--- src/rtl/sram_pkg.sv ---
// Shared constants and arbiter state encoding for the SRAM sequencing slice.
package sram_pkg;
    localparam int ADDR_W         = 18;
    localparam int DATA_W         = 16;
    localparam int WORDS_PER_LINE = 40;
    localparam int LINES          = 480;

    typedef enum logic [2:0] {
        IDLE       = 3'd0,
        FETCH_REQ  = 3'd1,
        FETCH_WAIT = 3'd2,
        WRITE_REQ  = 3'd3,
        WRITE_WAIT = 3'd4
    } arb_state_t;
endpackage

--- src/rtl/sram_wr_fifo.sv ---
// Draw-write queue: power-of-two deep synchronous FIFO with registered full/empty status.
module sram_wr_fifo #(
    parameter int DEPTH = 4,
    parameter int WIDTH = sram_pkg::ADDR_W + sram_pkg::DATA_W
) (
    input  logic             clk,
    input  logic             reset,
    input  logic             push,
    input  logic [WIDTH-1:0] push_data,
    input  logic             pop,
    output logic [WIDTH-1:0] pop_data,
    output logic             not_full,
    output logic             not_empty
);
    localparam int PTR_W = $clog2(DEPTH);
    localparam int CNT_W = PTR_W + 1;

    logic [WIDTH-1:0] mem_r [DEPTH];
    logic [PTR_W-1:0] wr_ptr_r;
    logic [PTR_W-1:0] rd_ptr_r;
    logic [CNT_W-1:0] count_r;
    logic [CNT_W-1:0] count_next_s;
    logic             push_ok_s;
    logic             pop_ok_s;

    assign pop_data = mem_r[rd_ptr_r];

    // Accept/retire decisions; a push into a full FIFO is taken only if a pop frees a slot
    always_comb begin
        pop_ok_s     = pop && not_empty;
        push_ok_s    = push && (not_full || pop_ok_s);
        count_next_s = count_r;
        if (push_ok_s && !pop_ok_s) begin
            count_next_s = count_r + CNT_W'(1);
        end else if (pop_ok_s && !push_ok_s) begin
            count_next_s = count_r - CNT_W'(1);
        end else begin
            count_next_s = count_r;
        end
    end

    // Storage, pointers and status flags
    always_ff @(posedge clk or posedge reset) begin
        if (reset) begin
            for (int i = 0; i < DEPTH; i++) begin
                mem_r[i] <= '0;
            end
            wr_ptr_r  <= '0;
            rd_ptr_r  <= '0;
            count_r   <= '0;
            not_full  <= 1'b1;
            not_empty <= 1'b0;
        end else begin
            if (push_ok_s) begin
                mem_r[wr_ptr_r] <= push_data;
                wr_ptr_r        <= wr_ptr_r + PTR_W'(1);
            end
            if (pop_ok_s) begin
                rd_ptr_r <= rd_ptr_r + PTR_W'(1);
            end
            count_r   <= count_next_s;
            not_full  <= (count_next_s != CNT_W'(DEPTH));
            not_empty <= (count_next_s != CNT_W'(0));
        end
    end
endmodule

--- src/rtl/sram_arbiter.sv ---
// Shares the SRAM controller between the video line fetch (strict priority, atomic
// 40-word burst) and queued draw-path writes.
module sram_arbiter #(
    parameter int ADDR_W         = sram_pkg::ADDR_W,
    parameter int DATA_W         = sram_pkg::DATA_W,
    parameter int WORDS_PER_LINE = sram_pkg::WORDS_PER_LINE,
    parameter int FIFO_DEPTH     = 4
) (
    input  logic              clk,
    input  logic              reset,
    input  logic              fetch_start,
    input  logic [8:0]        fetch_line,
    output logic              fetch_busy,
    output logic              fetch_valid,
    output logic [5:0]        fetch_index,
    output logic [DATA_W-1:0] fetch_data,
    output logic              fetch_done,
    input  logic              wr_req,
    input  logic [ADDR_W-1:0] wr_addr,
    input  logic [DATA_W-1:0] wr_data,
    output logic              wr_ready,
    output logic [ADDR_W-1:0] sram_address,
    output logic [DATA_W-1:0] sram_data_write,
    output logic              sram_read,
    output logic              sram_write,
    input  logic              sram_ready,
    input  logic [DATA_W-1:0] sram_data_read
);
    import sram_pkg::*;

    localparam logic [5:0] LAST_IDX = 6'(WORDS_PER_LINE - 1);

    arb_state_t               state_r;
    logic                     pending_r;
    logic [8:0]               pend_line_r;
    logic [8:0]               cur_line_r;
    logic [5:0]               idx_r;
    logic [ADDR_W-1:0]        fetch_addr_s;
    logic                     fifo_pop_s;
    logic                     fifo_not_empty_s;
    logic [ADDR_W+DATA_W-1:0] fifo_head_s;

    assign fetch_addr_s = ADDR_W'(cur_line_r) * ADDR_W'(WORDS_PER_LINE) + ADDR_W'(idx_r);
    assign fifo_pop_s   = (state_r == WRITE_REQ);

    sram_wr_fifo #(
        .DEPTH (FIFO_DEPTH),
        .WIDTH (ADDR_W + DATA_W)
    ) u_wr_fifo (
        .clk       (clk),
        .reset     (reset),
        .push      (wr_req),
        .push_data ({wr_addr, wr_data}),
        .pop       (fifo_pop_s),
        .pop_data  (fifo_head_s),
        .not_full  (wr_ready),
        .not_empty (fifo_not_empty_s)
    );

    // Arbitration FSM with registered SRAM and fetch outputs
    always_ff @(posedge clk or posedge reset) begin
        if (reset) begin
            state_r         <= IDLE;
            pending_r       <= 1'b0;
            pend_line_r     <= 9'd0;
            cur_line_r      <= 9'd0;
            idx_r           <= 6'd0;
            fetch_busy      <= 1'b0;
            fetch_valid     <= 1'b0;
            fetch_index     <= 6'd0;
            fetch_data      <= '0;
            fetch_done      <= 1'b0;
            sram_address    <= '0;
            sram_data_write <= '0;
            sram_read       <= 1'b0;
            sram_write      <= 1'b0;
        end else begin
            fetch_valid <= 1'b0;
            fetch_done  <= 1'b0;
            fetch_busy  <= fetch_start || pending_r;
            if (fetch_start) begin
                pending_r   <= 1'b1;
                pend_line_r <= fetch_line;
            end
            case (state_r)
                IDLE: begin
                    // A start arriving this cycle is served directly, newest line wins
                    if (fetch_start || pending_r) begin
                        cur_line_r <= fetch_start ? fetch_line : pend_line_r;
                        pending_r  <= 1'b0;
                        idx_r      <= 6'd0;
                        fetch_busy <= 1'b1;
                        state_r    <= FETCH_REQ;
                    end else if (fifo_not_empty_s) begin
                        state_r <= WRITE_REQ;
                    end else begin
                        state_r <= IDLE;
                    end
                end
                FETCH_REQ: begin
                    sram_address <= fetch_addr_s;
                    sram_read    <= 1'b1;
                    fetch_busy   <= 1'b1;
                    state_r      <= FETCH_WAIT;
                end
                FETCH_WAIT: begin
                    if (sram_ready) begin
                        sram_read   <= 1'b0;
                        fetch_valid <= 1'b1;
                        fetch_index <= idx_r;
                        fetch_data  <= sram_data_read;
                        if (idx_r == LAST_IDX) begin
                            fetch_done <= 1'b1;
                            state_r    <= IDLE;
                        end else begin
                            idx_r      <= idx_r + 6'd1;
                            fetch_busy <= 1'b1;
                            state_r    <= FETCH_REQ;
                        end
                    end else begin
                        fetch_busy <= 1'b1;
                        state_r    <= FETCH_WAIT;
                    end
                end
                WRITE_REQ: begin
                    sram_address    <= fifo_head_s[ADDR_W+DATA_W-1:DATA_W];
                    sram_data_write <= fifo_head_s[DATA_W-1:0];
                    sram_write      <= 1'b1;
                    state_r         <= WRITE_WAIT;
                end
                WRITE_WAIT: begin
                    if (sram_ready) begin
                        sram_write <= 1'b0;
                        state_r    <= IDLE;
                    end else begin
                        state_r <= WRITE_WAIT;
                    end
                end
                default: begin
                    sram_read  <= 1'b0;
                    sram_write <= 1'b0;
                    state_r    <= IDLE;
                end
            endcase
        end
    end
endmodule

--- config.mk ---
export PLATFORM = asap7
export DESIGN_NAME = sram_arbiter
export DESIGN_NICKNAME = d
export VERILOG_FILES = /design/src/rtl/sram_pkg.sv /design/src/rtl/sram_wr_fifo.sv /design/src/rtl/sram_arbiter.sv
export SDC_FILE = /design/constraint.sdc
export NUM_CORES = 1
export LEC_CHECK = 0
export ABC_AREA = 1
export BUFFER_PORTS_ARGS = -buffer_cell BUFx2_ASAP7_75t_R
export CORE_ASPECT_RATIO = 1.5
export CORE_MARGIN = 1
export CORE_UTILIZATION = 45
export CORNER = BC
export DETAILED_ROUTE_END_ITERATION = 7
export GPL_TIMING_DRIVEN = 0
export PLACE_DENSITY_LB_ADDON = 0.15
export SLEW_MARGIN = 40
export SYNTH_ARGS = -nofsm -noshare
export SYNTH_HDL_FRONTEND = slang
export SYNTH_SLANG_ARGS = --single-unit
--- constraint.sdc ---
# times in ps, capacitances in fF
create_clock -name clk -period 1010 [get_ports clk]
set_input_delay 202 -clock clk [delete_from_list [all_inputs] [get_ports clk]]
set_output_delay 202 -clock clk [all_outputs]
set_load 2 [all_outputs]
==> reports/metrics.yaml, run 1 <==
sta:
  setup_viol_count_final: 0
  period_needed_ps: 349
  relSlewSlack: 0.738
  setup_ws_ps: 661
  rsz0062_at_grt: "false"
  fin_crit_sh: 0.346
  hold_viol_final: 0
  worstMarginPinSlew_ps: 83.8
  final.setup.tns_ps: 0
  fmax_mhz: 2860
  drv_slew: 0
  hold_slack_ps: 39.8
  fin_skew_ps: 5.28
setup_path:
  cp_top_family: "adder cells"
  cp_slowest_cell: "FAx1"
  crit_type: "flop to flop"
  cpPeakStageDelay_ps: 57
  end_kind: "flop"
  cp.required_ps: 1058
  crit_fanout: 6
  start_kind: "flop"
  r2r_setup_slack_ps: 661
  cp_cell_sequence: "BUFx3 -> XNOR2x2 -> INVx1 -> FAx1 -> INVx1 -> NAND3x1 -> NOR2x1 -> NAND2x2 -> NOR2x2 -> NAND3x2 -> FAx1 -> AO22x1 -> AO21x1"
  timing.critical_path.arrival_ps: 397
  critPathBufInv: 3
grt:
  grt_pass1_wl_mm: 5.92
  grt_overflow: 0
  grt_start_max_net_pins: 38
  track_usage: 0.0996
  first_global_vias: 10828
synthesis:
  syn_inst: 1163
  synth_seq_cells: 234
  synth_area_per_cell_sq_um: 0.148
  synth-seq-area-share: 0.516
  ys_async_sr_fraction: 1.00
  yosys.cell_types.count: 40
  synthFlopType: "DFFASRHQNx1"
  synth_area_sq_um: 172
  yosys_warnings: 1
drt:
  viasPerCell: 6.65
  drc: 0
  postRouteAntennaNets: 0
  dr.pass1.iters: 4
  first_iter_violations: 242
  vias: 11464
  wl_per_cell_um: 2.23
  wirelength_mm: 3.84
clocking:
  cts_max_level: 1
  clock_sink_count: 234
  cts_setup_buffers: 0
  ctsRootBufferMaster: "BUFx8"
  cts_max_path_buffers: 3
  clk_pin_slew_ps: 14
  clock_latency_ps: 63
  cts_resized: 0
  numCtsBuffers: 13
  cts_tree: "built"
  hold_buffers: 0
floorplan:
  start_util: 0.455
  rows: 88
  dieHeight_um: 25.9
  ioPinCount: 126
  coreArea_sq_um: 377
  fp.dieArea_sq_um: 465
  die_x_um: 18.0
power_and_ir_drop:
  p_clk_frac: 0.122
  seqPwrFrac: 0.351
  switching_share: 0.385
  combPwrFrac: 0.527
  power_leakage_nw: 94.4
  p_int_mw: 1.19
  p_sw_uw: 746
  p_per_area_nw_per_um2: 9540
  ir_drop_mv: 4.41
place:
  pre_cts_ws_ps: 654
  port_buffers: 125
  post-dp-hpwl_mm: 2.82
  gp_congestion: 0.552
run_status:
  status: "completed"
run:
  cap_violations: 0
layout:
  antenna_cells: 0
  area_growth_pct: 18.2
  fin_nets: 1612
  drive_gt1_frac: 0.251
min_path:
  hold_class: "flop to flop"
registers in the layout (all words and copies together), names as in the netlist, 2 cells and up:
signal,flops
cur_line_r,9
sram_data_write,16
state_r,3
fetch_data,16
sram_address,18
u_wr_fifo.wr_ptr_r,2
u_wr_fifo.count_r,3
u_wr_fifo.rd_ptr_r,2
idx_r,6
u_wr_fifo.mem_r,136
fetch_index,6
pend_line_r,9
cell usage in the layout, fill, tap and decap left out, drive strengths merged, types with 15 or more instances in the layout:
| cell | netlist | final |
|---|---|---|
| DFFASRHQN | 234 | 234 |
| TIEHI | 1 | 234 |
| AO21 | 229 | 229 |
| BUF | 72 | 221 |
| INV | 141 | 143 |
| NOR2 | 136 | 136 |
| OA21 | 100 | 100 |
| NAND2 | 90 | 90 |
| AND3 | 31 | 31 |
| XOR2 | 22 | 22 |
| AOI22 | 16 | 16 |
| OAI21 | 16 | 16 |
| AND2 | 15 | 15 |
logic make-up after synthesis:
group | after synthesis | share of synthesized area
AO/OA/AOI/OAI | 395 | 0.226
AND/OR/NAND/NOR | 286 | 0.151
flip-flops | 234 | 0.516
buffers and inverters | 213 | 0.0727
XOR/XNOR | 28 | 0.0263
adder cells (fa/ha/maj) | 6 | 0.00671
other | 1 | 0.000255
routing by layer:
layer,GRT usage,up-vias,wire length (um),share of wire
M6,0,0,0,0
M2,0.217,6544,1330,0.35
M7,0,-,0,0
M5,0.0203,0,98,0.026
M4,0.0175,64,314,0.082
M3,0.227,578,2100,0.55
M1,-,4278,-,-
final cells by class:
type | instances | area (sq um)
plain buffers | 72 | 6.25
clock buffers | 17 | 4.33
clock inverters | 2 | 0.160
fillers | 2056 | 174
inverters | 141 | 6.25
multi-input cells | 715 | 70.5
flip-flops and latches | 234 | 88.7
well taps | 176 | 5.13
tie cells | 234 | 10.2
repair buffers | 132 | 11.4
path summary, 6_finish.rpt:
path | startpoint | end | cells after the start
setup / recovery | cur_line_r[4] | sram_address[13] | 13
min in group asynchronous | reset | fetch_data[12] | 2
hold / removal | sram_data_write[4] | sram_data_write[4] | 1
hold reg to reg | sram_data_write[4] | sram_data_write[4] | 1
max in group asynchronous | reset | u_wr_fifo.mem_r[100] | 6
setup reg to reg | cur_line_r[4] | sram_address[13] | 13
cell usage after synthesis, types with 15 or more instances:
master	count	area, sq um
AO21x1	224	19.6
OA21x2	100	10.2
AOI22x1	16	2.33
XOR2x2	20	3.21
NAND2x1	87	7.61
BUFx2	51	3.72
INVx1	138	6.04
NOR2x1	134	11.7
AND2x2	15	1.31
AND3x1	30	2.62
DFFASRHQNx1	234	88.7
OAI21x1	16	1.87
per-stage QoR:
step	total power, mW	instance area, sq um	util	instances
final	1.94	203	0.538	1723
after global routing	2.01	203	0.538	1723
after CTS	1.94	203	0.538	1723
after detailed placement	1.71	198	0.526	1704
after global placement	1.71	196	0.520	1697
after floorplan	1.55	182	-	1396
power groups by stage:
stage                     Clock [mW]  Sequential (mW)  Combinational, mW
after global routing           0.250            0.688               1.07
after detailed placement           0            0.688               1.02
final                          0.237            0.679               1.02
after CTS                      0.240            0.680               1.02
after global placement             0            0.697               1.01
after floorplan                    0            0.682              0.866
(Power assumes the default switching activity.)
==> run 2, diff against run 1 <==
clock period = 360 ps   (was 1010 ps; I/O delays follow)
==> run 2 against run 1 <==
  * Clock power increased to 3.1 times the previous value
  * Largest cell class unchanged
  * First-iteration DRC count decreased by 11%
  * Die area unchanged
  * Final area decreased by 0.11%
  * Non-clock buffer count decreased by 1
  * Critical path depth unchanged
  * Highest routed layer unchanged
==> reports/metrics.yaml, run 2 (synthesis results as in run 1) <==
setup_path:
  crit_type: "flop to flop"
  timing.critical_path.arrival_ps: 392
  end_kind: "flop"
  r2r_setup_slack_ps: 15
  worstRegToRegCells: 13
  cp.required_ps: 407
  start_kind: "flop"
  rr_endpoint: "sram_address[13]"
  r2r-start: "cur_line_r[4]"
  crit_fanout: 6
clocking:
  numCtsBuffers: 13
  clock_sink_count: 234
  clk_pin_slew_ps: 14
  ctsRootBufferMaster: "BUFx8"
  hold_buffers: 0
  cts_tree: "built"
  clock_latency_ps: 62
  cts_max_path_buffers: 3
  cts_max_level: 1
  cts_resized: 0
place:
  placed_cell_area_sq_um: 197
  gp_congestion: 0.562
  pre_cts_ws_ps: 17.8
  port_buffers: 125
  dp_cells: 1700
  post-dp-hpwl_mm: 2.78
grt:
  grt_pass1_wl_mm: 5.88
  grt_start_max_net_pins: 77
  grt_overflow: 0
  track_usage: 0.0988
  first_global_vias: 10638
floorplan:
  rows: 88
  dieHeight_um: 25.9
  ioPinCount: 126
  coreArea_sq_um: 377
  die_x_um: 18.0
  start_util: 0.455
  fp.dieArea_sq_um: 465
layout:
  drive_gt1_frac: 0.251
  final_cell_mix: "234 x DFFASRHQNx1, 234 x TIEHIx1, 224 x AO21x1"
  fin_nets: 1611
  final_cell_area_sq_um: 203
  largest_reg_flops: 136
  largest_register: "u_wr_fifo.mem_r"
  largest_registers: "u_wr_fifo.mem_r x136, sram_address x18"
  antenna_cells: 0
  final_cell_count_no_fill: 1724
  fin_util: 0.537
  fillers: 2045
  area_growth_pct: 18.0
power_and_ir_drop:
  ir_drop_mv: 11.4
  p_sw_mw: 2.10
  combPwrFrac: 0.522
  seqPwrFrac: 0.346
  p_int_mw: 3.42
  power_leakage_nw: 94.1
  power.total_mw: 5.52
  switching_share: 0.380
  p_per_area_nw_per_um2: 27200
  p_clk_frac: 0.132
drt:
  first_iter_violations: 215
  postRouteAntennaNets: 0
  drc: 0
  vias: 11541
  dr.pass1.iters: 3
  viasPerCell: 6.69
  wirelength_mm: 3.82
  wl_per_cell_um: 2.22
sta:
  final.setup.tns_ps: 0
  hold_slack_ps: 16.7
  drv_slew: 0
  hold_viol_final: 0
  fin_skew_ps: 6.43
  setup_ws_ps: 15.2
  fin_crit_sh: 0.958
  period_needed_ps: 345
  setup_viol_count_final: 0
  relSlewSlack: 0.376
  fmax_mhz: 2900
  worstMarginPinSlew_ps: 200
  rsz0062_at_grt: "false"
run:
  cap_violations: 0
run_status:
  status: "completed"
min_path:
  hold_class: "input port to asynchronous set/reset pin"
## run 2: power groups by stage
| stage | Clock [mW] | Sequential, mW | Combinational (mW) |
|---|---|---|---|
| 2_1_floorplan | 0 | 1.90 | 2.43 |
| 3_3_place_gp | 0 | 1.93 | 2.84 |
| 3_5_place_dp | 0 | 1.93 | 2.85 |
| 4_1_cts | 0.736 | 1.91 | 2.87 |
| 5_1_grt | 0.763 | 1.93 | 3.01 |
| 6_report | 0.730 | 1.91 | 2.88 |
## run 2: area by class of cell
type                       count  area (sq um)  area share
multi-input combinational    715          70.5       0.348
sequential                   234          88.7       0.438
buffer                        72          6.25      0.0309
tie                          234          10.2      0.0505
tap                          176          5.13      0.0253
clock inverter                 1        0.0729    0.000360
inverter                     141          6.33      0.0312
clock buffer                  20          5.13      0.0253
timing repair buffer         131          10.3      0.0510
## run 2: what timing repair did
item,4_1_cts,5_1_grt
setup buffers,0,3
setup endpoints to repair,0,1
hold endpoints to repair,0,0
## run 2: layer usage
layer / GRT usage / up-vias / routed length [um]
M7: 0 / - / 0
M6: 0 / 0 / 0
M5: 0.0193 / 0 / 90
M4: 0.0181 / 60 / 315
M3: 0.222 / 569 / 2080
M2: 0.219 / 6634 / 1340
M1: - / 4278 / -
## run 2: critical path: stages (launching register included)
cell,delay [ps]
DFFASRHQNx1,48
BUFx3,23
XNOR2x2,28
INVx1,11
FAx1,56
INVx1,15
NAND3x1,19
NOR2x1,21
NAND2x2,15
NOR2x2,14
NAND3x2,14
FAx1,30
AO22x1,21
AO21x1,12
## run 2: worst max path at each step
stage	to	start	slack, ps
after global routing	sram_address[13]	cur_line_r[4]	0.5
after CTS	sram_address[13]	cur_line_r[4]	11
after global placement	u_wr_fifo.not_full	reset	2
after detailed placement	sram_address[13]	cur_line_r[4]	18
final	sram_address[13]	cur_line_r[4]	15
after floorplan	sram_address[13]	cur_line_r[4]	37
==> run 3, diff against run 2 <==
CTS_BUF_LIST = BUFx2_ASAP7_75t_R   (was not set)
clock period = 400 ps   (was 360 ps; I/O delays follow)
==> run 3 against run 2 <==
  * First-iteration DRC count up 5.6%
  * Global-route usage up 0.28 points
  * Clock skew down 0.45 ps
  * Total power down 13%
  * Via count up 1.5%
  * Setup slack better by 38 ps
  * Register-to-register slack better by 38 ps
==> reports/metrics.yaml, run 3 (synthesis results as in run 1) <==
clocking:
  hold_buffers: 0
  cts_tree: "built"
  cts_resized: 0
  clock_latency_ps: 68
  cts_setup_buffers: 0
  clock_sink_count: 234
  numCtsBuffers: 39
  cts_max_path_buffers: 3
  cts_max_level: 2
  clk_pin_slew_ps: 19
  ctsRootBufferMaster: "BUFx2"
grt:
  first_global_vias: 11137
  grt_overflow: 0
  grt_start_max_net_pins: 49
  grt_pass1_wl_mm: 6.02
  track_usage: 0.102
drt:
  first_iter_violations: 227
  wirelength_mm: 3.88
  wl_per_cell_um: 2.20
  dr.pass1.iters: 4
  vias: 11715
  drc: 0
  viasPerCell: 6.65
  postRouteAntennaNets: 0
place:
  port_buffers: 125
  placed_cell_area_sq_um: 198
  dp_cells: 1702
  pre_cts_ws_ps: 58.7
  post-dp-hpwl_mm: 2.81
  gp_congestion: 0.560
sta:
  relSlewSlack: 0.720
  setup_viol_count_final: 0
  fin_crit_sh: 0.867
  final.setup.tns_ps: 0
  period_needed_ps: 347
  setup_ws_ps: 53.4
  drv_slew: 0
  worstMarginPinSlew_ps: 89.5
  hold_viol_final: 0
  fmax_mhz: 2890
  rsz0062_at_grt: "false"
  fin_skew_ps: 5.97
  hold_slack_ps: 20.2
min_path:
  hold_class: "input port to asynchronous set/reset pin"
layout:
  largest_reg_flops: 136
  largest_registers: "u_wr_fifo.mem_r x136, sram_address x18"
  final_cell_area_sq_um: 202
  fillers: 2022
  fin_nets: 1636
  seq_area_sq_um: 88.7
  antenna_cells: 0
  largest_register: "u_wr_fifo.mem_r"
  drive_gt1_frac: 0.269
  fin_util: 0.536
  multi_input_area_sq_um: 70.5
  final_cell_mix: "234 x DFFASRHQNx1, 234 x TIEHIx1, 231 x BUFx2"
  final_cell_count_no_fill: 1761
  area_growth_pct: 17.7
power_and_ir_drop:
  p_int_mw: 2.88
  p_clk_frac: 0.102
  p_sw_mw: 1.89
  switching_share: 0.396
  ir_drop_mv: 7.06
  seqPwrFrac: 0.358
  p_per_area_nw_per_um2: 23600
  combPwrFrac: 0.540
  power.total_mw: 4.77
  power_leakage_nw: 92.0
floorplan:
  ioPinCount: 126
  die_x_um: 18.0
  rows: 88
  start_util: 0.455
  fp.dieArea_sq_um: 465
  dieHeight_um: 25.9
  coreArea_sq_um: 377
setup_path:
  end_kind: "flop"
  worstRegToRegCells: 13
  cp.required_ps: 454
  r2r_setup_slack_ps: 53
  r2r-start: "cur_line_r[4]"
  crit_fanout: 6
  cp_cell_sequence: "BUFx3 -> XNOR2x2 -> INVx1 -> FAx1 -> INVx1 -> NAND3x1 -> NOR2x1 -> NAND2x2 -> NOR2x2 -> NAND3x2 -> FAx1 -> AO22x1 -> AO21x1"
  rr_endpoint: "sram_address[13]"
  timing.critical_path.arrival_ps: 401
  crit_type: "flop to flop"
  start_kind: "flop"
  cpPeakStageDelay_ps: 57
  cp_slowest_cell: "FAx1"
run:
  cap_violations: 0
run_status:
  status: "completed"
-- run 3: cell count changes in the layout (fill, tap and decap cells not counted), moves of 3 or more --
cell     change
BUFx2       +55
BUFx16f      -8
BUFx8        -7
INVx2        +4
BUFx12       -3
BUFx3        -3
-- run 3: power by group through the flow --
stage | clock (mW) | sequential (mW) | combinational, mW
floorplan | 0 | 1.71 | 2.19
global placement | 0 | 1.75 | 2.55
detailed placement | 0 | 1.74 | 2.57
CTS | 0.497 | 1.71 | 2.58
global route | 0.527 | 1.73 | 2.69
finish | 0.486 | 1.71 | 2.58
-- run 3: layout make-up --
| type | instances | share of cell area |
|---|---|---|
| Sequential cell | 234 | 0.439 |
| Multi-Input combinational cell | 715 | 0.349 |
| Timing Repair Buffer | 130 | 0.0530 |
| Tie cell | 234 | 0.0506 |
| Inverter | 141 | 0.0312 |
| Buffer | 72 | 0.0309 |
| Tap cell | 176 | 0.0254 |
| Clock buffer | 55 | 0.0198 |
| Clock inverter | 4 | 0.00115 |
-- run 3: worst max-delay path by stage --
stage	slack, ps	end	cells past startpoint	startpoint
2_1_floorplan	14	u_wr_fifo.not_full	1	reset
3_3_place_gp	-98	u_wr_fifo.not_full	2	reset
3_5_place_dp	59	sram_address[13]	13	cur_line_r[4]
4_1_cts	53	sram_address[13]	13	cur_line_r[4]
5_1_grt	41	sram_address[13]	13	cur_line_r[5]
6_report	53	sram_address[13]	13	cur_line_r[4]
-- run 3: per-layer routing --
metal | routed length, um | GRT usage | up-vias
M2 | 1350 | 0.218 | 6665
M7 | 0 | 0 | -
M6 | 0 | 0 | 0
M1 | - | - | 4340
M5 | 127 | 0.0255 | 0
M3 | 2070 | 0.225 | 611
M4 | 328 | 0.0239 | 99
-- run 3: worst max-delay path, delay by kind of cell, from the launching register on --
kind,cells,cell delay (ps)
and+or+nand+nor,5,83
buffers and inverters,3,50
DFF,1,50
xor gates and xnor gates,1,28
adders and majority gates,2,85
AOI/OAI and AO/OA,2,33
